===== src/rtl/regfile_write_sched.sv =====
// Register-file write-port arbiter (WB vs aux) with a RAW pending-write scoreboard.
// Optional RF_FWD_EN adds same-cycle WB-to-ID forwarding outputs.
module regfile_write_sched #(
    parameter int DATA_W = 32,
    parameter int ADDR_W = 5,
    parameter int NREGS  = 32
) (
    input  logic              clock,
    input  logic              reset,
    input  logic              wb_valid,
    output logic              wb_ready,
    input  logic [ADDR_W-1:0] wb_reg,
    input  logic [DATA_W-1:0] wb_data,
    input  logic              aux_valid,
    output logic              aux_ready,
    input  logic [ADDR_W-1:0] aux_reg,
    input  logic [DATA_W-1:0] aux_data,
    input  logic              rsv_valid,
    input  logic [ADDR_W-1:0] rsv_reg,
    input  logic [ADDR_W-1:0] rd_reg1,
    input  logic [ADDR_W-1:0] rd_reg2,
    output logic              stall,
    output logic              rf_we,
    output logic [ADDR_W-1:0] rf_waddr,
    output logic [DATA_W-1:0] rf_wdata,
    output logic [NREGS-1:0]  pending
`ifdef RF_FWD_EN
    ,
    output logic              fwd_hit1,
    output logic              fwd_hit2,
    output logic [DATA_W-1:0] fwd_data1,
    output logic [DATA_W-1:0] fwd_data2
`endif
);

    typedef enum logic {
        LAST_WB,
        LAST_AUX
    } rr_t;

    rr_t              rr_q;
    rr_t              rr_d;
    logic             aux_elig;
    logic             aux_req;
    logic             wb_xfer;
    logic             aux_xfer;
    logic [NREGS-1:0] pend_d;

    always_ff @(posedge clock or posedge reset) begin
        if (reset) begin
            rr_q <= LAST_AUX;
        end else begin
            rr_q <= rr_d;
        end
    end

    // Ready reflects "would be accepted", so it is meaningful even while idle.
    always_comb begin
        aux_elig  = !pending[aux_reg];
        aux_req   = aux_valid && aux_elig;
        wb_ready  = !(aux_req && rr_q == LAST_WB);
        aux_ready = aux_elig && !(wb_valid && rr_q == LAST_AUX);
        wb_xfer   = wb_valid && wb_ready;
        aux_xfer  = aux_valid && aux_ready;
        rr_d      = rr_q;
        if (wb_valid && aux_req) begin
            rr_d = wb_xfer ? LAST_WB : LAST_AUX;
        end
    end

    // Clear first, then set, so a same-cycle reservation survives.
    always_comb begin
        pend_d = pending;
        if (wb_xfer) begin
            pend_d[wb_reg] = 1'b0;
        end
        if (rsv_valid && rsv_reg != '0) begin
            pend_d[rsv_reg] = 1'b1;
        end
        pend_d[0] = 1'b0;
    end

    always_ff @(posedge clock or posedge reset) begin
        if (reset) begin
            pending <= '0;
        end else begin
            pending <= pend_d;
        end
    end

    always_ff @(posedge clock or posedge reset) begin
        if (reset) begin
            rf_we    <= 1'b0;
            rf_waddr <= '0;
            rf_wdata <= '0;
        end else if (wb_xfer) begin
            rf_we    <= wb_reg != '0;
            rf_waddr <= wb_reg;
            rf_wdata <= wb_data;
        end else if (aux_xfer) begin
            rf_we    <= aux_reg != '0;
            rf_waddr <= aux_reg;
            rf_wdata <= aux_data;
        end else begin
            rf_we    <= 1'b0;
        end
    end

`ifdef RF_FWD_EN
    always_comb begin
        fwd_hit1  = wb_xfer && wb_reg == rd_reg1 && rd_reg1 != '0;
        fwd_hit2  = wb_xfer && wb_reg == rd_reg2 && rd_reg2 != '0;
        fwd_data1 = fwd_hit1 ? wb_data : '0;
        fwd_data2 = fwd_hit2 ? wb_data : '0;
        stall     = (pending[rd_reg1] && rd_reg1 != '0 && !fwd_hit1)
                  || (pending[rd_reg2] && rd_reg2 != '0 && !fwd_hit2);
    end
`else
    always_comb begin
        stall = (pending[rd_reg1] && rd_reg1 != '0)
             || (pending[rd_reg2] && rd_reg2 != '0);
    end
`endif

endmodule

===== config.mk =====
export PLATFORM = asap7
export DESIGN_NAME = regfile_write_sched
export DESIGN_NICKNAME = d
export VERILOG_FILES = /design/src/rtl/regfile_write_sched.sv
export SDC_FILE = /design/constraint.sdc
export NUM_CORES = 1
export LEC_CHECK = 0
export ABC_CLOCK_PERIOD_IN_PS = 290
export BUFFER_PORTS_ARGS = -buffer_cell BUFx3_ASAP7_75t_R
export CORE_MARGIN = 1
export CORE_UTILIZATION = 45
export CORNER = BC
export DETAILED_ROUTE_END_ITERATION = 10
export PLACE_DENSITY = 0.71
export SYNTH_ARGS = -nofsm -noshare
export SYNTH_HDL_FRONTEND = slang
export SYNTH_SLANG_ARGS = --single-unit

===== constraint.sdc =====
# times in ps, capacitances in fF
create_clock -name clock -period 290 [get_ports clock]
set_clock_uncertainty 10 [all_clocks]
set_input_delay 14.5 -clock clock [delete_from_list [all_inputs] [get_ports clock]]
set_output_delay 14.5 -clock clock [all_outputs]
set_load 2 [all_outputs]

==> metrics.txt, run 1 <==
Sw Share 0.370; multi-input logic area 42.5 um2; critical-path cell list NAND2x1 > OA211x2 > OR5x1 > OA21x2 > AO31x2 > AO32x1 > NOR2x1 > BUFx2; port bufs 165; hold path startpoint wb_reg[1]; Required @ worst endpoint 315 ps; Net Sw Power 0.600 mW; antenna diode count 0; Ports 167; largest cells by area after synthesis DFFASRHQNx1 33%, OA211x2 9.9%, INVx1 8.5%; core area 176 um2; commonest cells after routing, fill and taps aside 180 x BUFx3, 173 x BUFx2, 157 x INVx1; maximum clock frequency 3550 MHz; FILL cells 960; Final Max Slew Viols 0; Syn. warnings 1; die area 238 um2; Register Area 26.5 um2; final hold violation count 0; Reg clk slew, reported paths 17 ps; sequential area share after synthesis 0.328; post-synth cell types 37; slowest CP cell DFFASRHQNx1; Chip Height 15.4 um; Post-Route WL 2.35 mm; Async S/R FF share, synth 1.00; worst setup path class flop to flop; Vias/cell 6.80; Worst setup SP type flop; cell taking the most area after synthesis DFFASRHQNx1; # Max-Cap Violations 0; min Tclk post-route 281 ps; H-tree levels 3; CP top delay family compound AO/OA/AOI/OAI gates; setup TNS 0 ps; Worst R2R Path Depth 8; most common cell after layout, fill and taps aside BUFx3; Synth Instances 672; number of global-route vias before repair 7326; critical path data arrival time 306 ps; Iteration-0 DRC Markers 243; setup bufs post-CTS 0; RSZ-0062 raised after global routing no; post-cts resize count 0; share of total power in combinational logic 0.518; CTS Buf Count 9; final number of setup-violating endpoints 0; largest net degree at the start of global routing 72; Final period util 0.970; Worst R2R Start pending[29]; IR drop worst, VDD 4.00 mV; CP endpoint kind flop; status complete, no violations; GRT Residual Overflow 0; Least-Margin Pin Slew 133 ps; Core Rows 49; Post-Syn Area 80.9 um2; pwr dens 14400 nW/um2; Pleak 62.3 nW; average routed wire per standard cell 2.03 um; top cell type's share of synthesized area 0.328; register bit total from synthesis 70; r2r setup slk 9 ps; Clock Path Buffers 2; via count 7878; share of layout cells above drive strength 1 0.501; Avg Inst Size Synth 0.120 um2; Max Fanout on Critical Path 37; Buf/Inv on CP 1; post-place instance area 98.1 um2; HP Class input pin to flop; first-pass GRT wire length 3.68 mm; CTS tree done; Reg2Reg Capture Point rf_wdata[10]; Power Internal 1.02 mW; Hold Path Stages 5; setup ws final 8.58 ps; largest stage delay on the critical path 52 ps; Die X 15.4 um; worst skew pair latency 47 ps; pre-CTS setup slack 23.1 ps; fin nets 1149; gpl congestion 0.596; CTS sink count 70; first-pass iteration count of the detailed router 4; sequential share of power 0.312; drt drc 0; post-DP HPWL 1.61 mm; Starting Density 0.459; Clk network pwr share 0.170; Root Buffer BUFx4; All-Layer GR Usage 0.120; slew margin rel. 0.586; Hold Path Sink rf_we; Detail Route Antenna Nets 0; final instance area 112 um2; Post-synth top flop DFFASRHQNx1; area grow syn2layout 38.9%
==> final cells by class <==
cell class,instances,share of cell area
clock buffers,14,0.0150
clock inverters,2,0.00143
inverters,159,0.0624
multi-input cells,390,0.378
flip-flops and latches,70,0.236
well taps,98,0.0254
tie cells,71,0.0276
repair buffers,354,0.254
==> synthesized netlist by cell type, types with 9 or more instances <==
library cell	count
OA211x2	69
AO32x1	37
NAND2x1	44
OAI21x1	9
AO32x2	20
NAND3x1	24
AO21x1	10
DFFASRHQNx1	70
BUFx2	41
NOR2x1	28
OR3x1	20
INVx1	158
AND2x2	49
AND3x1	34
NOR2x2	10
==> power by group through the flow <==
stage          logic (mW)  clock network (mW)  registers [mW]
4_1_cts             0.837               0.278           0.506
6_report            0.841               0.275           0.507
2_1_floorplan       0.513                   0           0.515
3_3_place_gp        0.752                   0           0.514
5_1_grt             0.876               0.287           0.511
3_5_place_dp        0.752                   0           0.515
==> flip-flops by register name, indices dropped and copies added (netlist names) <==
name and count:
rf_wdata 32, rr_q 1, rf_waddr 5, rf_we 1, pending 31
==> per-layer routing <==
layer	track usage	vias up	routed length, um
M6	0	0	0
M7	0	-	0
M5	0.0529	0	144
M3	0.240	631	1140
M1	-	2986	-
M2	0.264	4134	798
M4	0.0290	127	267
==> metrics by stage <==
stage | hold slack [ps] | util | cells | total power, mW
final | 2.64 | 0.637 | 1158 | 1.62
after global routing | 1.20 | 0.637 | 1158 | 1.67
after CTS | 0.0589 | 0.637 | 1158 | 1.62
after detailed placement | 26.5 | 0.556 | 970 | 1.27
after global placement | 26.0 | 0.556 | 970 | 1.27
after floorplan | 9.74 | - | 741 | 1.03
==> logic make-up (layout without fill, tap and decap cells) <==
logic type,count (synthesis),in the layout,synth area share
xor gates and xnor gates,1,1,0.00198
AOI/OAI and AO/OA,167,167,0.251
other,2,71,0.00108
buffers and inverters,210,529,0.146
DFF,70,70,0.328
and+or+nand+nor,222,222,0.272
==> tightest hold or removal path: cells and delay by family <==
| family | cells | cell delay, ps |
|---|---|---|
| simple gates | 2 | 15 |
| compound gates | 1 | 18 |
| buf+inv | 2 | 25 |
==> timing repair <==
item / 4_1_cts / 5_1_grt
hold buffers: 172 / 0
hold endpoints to repair: 106 / 0
setup endpoints to repair: 0 / 19
==> worst max path at each step <==
stage           startpoint           end  slack [ps]  depth (start not counted)
2_1_floorplan   pending[3]  rf_wdata[29]          39                          8
3_5_place_dp    aux_reg[0]  rf_wdata[29]          23                          8
6_report       pending[29]  rf_wdata[10]           9                          8
5_1_grt         pending[2]   rf_wdata[4]           3                          8
4_1_cts        pending[29]      wb_ready          10                          7
3_3_place_gp    aux_reg[0]  rf_wdata[29]          25                          8
Note: power is estimated with default switching activity, not from simulation.
==> inputs of run 2 (changes only) <==
Settings changed: SETUP_SLACK_MARGIN set to 10.0.
==> metrics.txt, run 2 (synthesis results as in run 1) <==
Ports 167; Pleak 62.8 nW; Worst R2R Start pending[28]; Die X 15.4 um; Net Sw Power 0.604 mW; drt drc 0; Max Fanout on Critical Path 37; Sw Share 0.369; Top Registers rf_wdata (32), pending (31), rf_waddr (5); gpl congestion 0.596; critical path data arrival time 303 ps; worst setup path class flop to flop; Worst setup SP type flop; Clk network pwr share 0.168; Final Max Slew Viols 0; setup TNS 0 ps; share of layout cells above drive strength 1 0.504; # Max-Cap Violations 0; sequential share of power 0.308; commonest cells after routing, fill and taps aside 185 x BUFx3, 173 x BUFx2, 157 x INVx1; Vias/cell 6.80; GRT Residual Overflow 0; pre-CTS setup slack 23.1 ps; Power Internal 1.03 mW; HP Class input pin to flop; Chip Height 15.4 um; port bufs 165; post-place instance area 98.1 um2; largest net degree at the start of global routing 72; largest stage delay on the critical path 41 ps; average routed wire per standard cell 2.04 um; worst skew pair latency 47 ps; CTS sink count 70; Layout Cells excl Fill 1165; Iteration-0 DRC Markers 230; final instance area 113 um2; Post-Place Cells 970; slew margin rel. 0.569; Clock Path Buffers 2; Least-Margin Pin Slew 138 ps; final number of setup-violating endpoints 0; first-pass iteration count of the detailed router 4; hold path startpoint wb_reg[1]; Register Area 26.5 um2; Reg clk slew, reported paths 17 ps; multi-input logic area 42.7 um2; Root Buffer BUFx4; CP endpoint kind flop; maximum clock frequency 3590 MHz; Layout Utilization 0.642; Crit. Startpoint pending[28]; setup ws final 11.5 ps; area grow syn2layout 39.9%; share of total power in combinational logic 0.523; most common cell after layout, fill and taps aside BUFx3; antenna diode count 0; final hold violation count 0; post-DP HPWL 1.61 mm; status complete, no violations; die area 238 um2; All-Layer GR Usage 0.120; H-tree levels 3; Final period util 0.960; Core Rows 49; max reg flops 32; min Tclk post-route 279 ps; via count 7922; FILL cells 960; critical-path cell list INVx1 > OA211x2 > OR5x1 > OA21x2 > AO31x2 > AO32x1 > NOR2x1 > BUFx2; number of global-route vias before repair 7321; Starting Density 0.459; IR drop worst, VDD 4.01 mV; core area 176 um2; Detail Route Antenna Nets 0; first-pass GRT wire length 3.67 mm; slowest CP cell AO32x1; Final Total Pwr 1.64 mW; Post-Route WL 2.37 mm; worst hold margin 2.94 ps; largest register by flop count rf_wdata; CTS tree done; Required @ worst endpoint 315 ps; fin nets 1156; CTS Buf Count 9; RSZ-0062 raised after global routing yes; pwr dens 14500 nW/um2
run 2: cell type report:
class | instances | share of cell area
tap | 98 | 0.0252
inverter | 159 | 0.0619
timing repair buffer | 360 | 0.257
sequential | 70 | 0.234
clock inverter | 2 | 0.00142
multi-input combinational | 391 | 0.377
tie | 71 | 0.0274
clock buffer | 14 | 0.0149
run 2: repair_timing:
item,4_1_cts,5_1_grt
endpoints found under the hold margin,106,0
endpoints found under the setup margin,0,37
hold buffers,172,0
setup buffers,0,6
resized for setup,0,1
run 2: power by group through the flow:
stage / registers (mW) / logic, mW / clock network, mW
after floorplan: 0.515 / 0.513 / 0
after CTS: 0.506 / 0.836 / 0.278
after global placement: 0.514 / 0.752 / 0
after global routing: 0.509 / 0.891 / 0.287
final: 0.504 / 0.856 / 0.276
after detailed placement: 0.515 / 0.752 / 0
run 2: path summary, 6_finish.rpt:
kind,end,slack [ps],depth (start not counted)
worst min register to register,pending[2],32,1
worst max register to register,rf_wdata[10],11,8
min in group asynchronous,rf_wdata[30],9,4
worst min-delay path,rf_we,3,5
max in group asynchronous,pending[12],186,5
worst max-delay path,rf_wdata[10],11,8
run 2: metal layers:
layer	wire [um]	share of wire	track usage
M7	0	0	0
M6	0	0	0
M5	144	0.061	0.0535
M4	257	0.11	0.0277
M3	1150	0.49	0.239
M2	815	0.34	0.265
run 2: critical path, delay by kind of cell (launching register included):
| family | cells | cell delay [ps] |
|---|---|---|
| AOI/OAI and AO/OA | 4 | 128 |
| and+or+nand+nor | 2 | 47 |
| DFF | 1 | 41 |
| buffers and inverters | 2 | 30 |
==> inputs of run 3 (changes only) <==
Settings changed: CORE_ASPECT_RATIO set to 0.7, CTS_BUF_LIST set to BUFx8_ASAP7_75t_R.
==> metrics.txt, run 3 (synthesis results as in run 1) <==
CTS tree done; setup TNS 0 ps; IR drop worst, VDD 5.51 mV; port bufs 165; largest stage delay on the critical path 49 ps; core area 177 um2; share of total power in combinational logic 0.503; pre-CTS setup slack 18.8 ps; final instance area 109 um2; CP endpoint kind flop; post-place instance area 98.0 um2; r2r setup slk 17 ps; Die X 18.0 um; worst setup path class flop to flop; routing usage on M3 0.199; Register Area 26.5 um2; Root Buffer BUFx8; slew margin rel. 0.682; final hold violation count 0; via count 7714; M4 Usage GRT 0.0351; Power Internal 1.01 mW; gpl congestion 0.573; All-Layer GR Usage 0.118; Starting Density 0.457; Net Sw Power 0.612 mW; largest net degree at the start of global routing 70; max reg flops 32; drt drc 0; Core Rows 41; # Max-Cap Violations 0; FILL cells 968; Reg clk slew, reported paths 12 ps; most common cell after layout, fill and taps aside BUFx3; slowest CP cell OA31x2; CTS Buf Count 9; Top Registers rf_wdata (32), pending (31), rf_waddr (5); HP Class input pin to flop; Layout Utilization 0.618; largest register by flop count rf_wdata; Sw Share 0.378; first-pass GRT wire length 3.58 mm; multi-input logic area 42.5 um2; Worst setup SP type flop; Final period util 0.941; area grow syn2layout 35.1%; Clock Path Buffers 2; Final Max Slew Viols 0; CP top delay family compound AO/OA/AOI/OAI gates; critical path data arrival time 292 ps; worst skew pair latency 43 ps; Iteration-0 DRC Markers 272; setup ws final 17.1 ps; RSZ-0062 raised after global routing yes; status complete, no violations; fin nets 1109; commonest cells after routing, fill and taps aside 185 x BUFx3, 157 x INVx1, 127 x BUFx2; final number of setup-violating endpoints 0; pwr dens 14800 nW/um2; Chip Height 13.2 um; maximum clock frequency 3660 MHz; GRT Residual Overflow 0; Least-Margin Pin Slew 102 ps; average routed wire per standard cell 2.12 um; Post-Route WL 2.34 mm; Vias/cell 7.00; Buf/Inv on CP 2; H-tree levels 3; share of layout cells above drive strength 1 0.481; critical-path cell list INVx1 > OA211x2 > AOI211x1 > AO22x1 > OA31x2 > OA21x2 > AO221x1 > BUFx2; gr busiest metal M2; M2 usage 0.310; min Tclk post-route 273 ps; number of global-route vias before repair 6792; Max Fanout on Critical Path 34; Ports 167; post-DP HPWL 1.69 mm; antenna diode count 0; first-pass iteration count of the detailed router 4; Clk network pwr share 0.187; die area 238 um2; CTS sink count 70; sequential share of power 0.311; Detail Route Antenna Nets 0; Required @ worst endpoint 309 ps; Pleak 60.7 nW
==> run 3: area by class of cell <==
cell class | count | area share
multi-input combinational | 390 | 0.389
sequential | 70 | 0.243
timing repair buffer | 314 | 0.235
inverter | 159 | 0.0642
tie | 71 | 0.0284
tap | 82 | 0.0219
clock buffer | 9 | 0.0144
clock inverter | 7 | 0.00453
==> run 3: worst register-to-register path, stage delays in order (launching register included) <==
cell and delay, ps:
DFFASRHQNx1 46, INVx1 19, OA211x2 27, AOI211x1 15, AO22x1 25, OA31x2 49, OA21x2 33, AO221x1 22
BUFx2 14
==> run 3: metrics by stage <==
stage	power, mW	instances	hold WS (ps)
floorplan	1.03	741	9.74
global placement	1.28	958	26.0
detailed placement	1.28	958	25.5
CTS	1.62	1100	0.0405
global route	1.67	1102	0.102
finish	1.62	1102	0.367
==> run 3: metal layers <==
metal | routed length, um | vias up
M7 | 0 | -
M6 | 0 | 0
M5 | 124 | 0
M4 | 367 | 124
M3 | 987 | 721
M2 | 861 | 3963
M1 | - | 2906
==> run 3: worst paths after layout <==
kind	cells after the start	startpoint	to
max reg2reg	8	pending[21]	rf_waddr[1]
max in group asynchronous	5	reset	rf_wdata[28]
min reg2reg	1	pending[2]	pending[2]
max	8	pending[21]	rf_waddr[1]
min	5	wb_data[10]	rf_wdata[10]
min in group asynchronous	4	reset	pending[5]
==> run 3: timing repair <==
item,in CTS,in global routing
gates resized for setup,0,1
hold endpoints to repair,89,1
setup buffers,0,1
endpoints found under the setup margin,0,2
hold buffers,126,1
==> run 3: power by group through the flow <==
stage	Combinational, mW	Clock [mW]	Sequential [mW]
floorplan	0.513	0	0.515
CTS	0.810	0.302	0.504
global placement	0.767	0	0.510
detailed placement	0.767	0	0.511
finish	0.814	0.302	0.504
global route	0.849	0.315	0.508
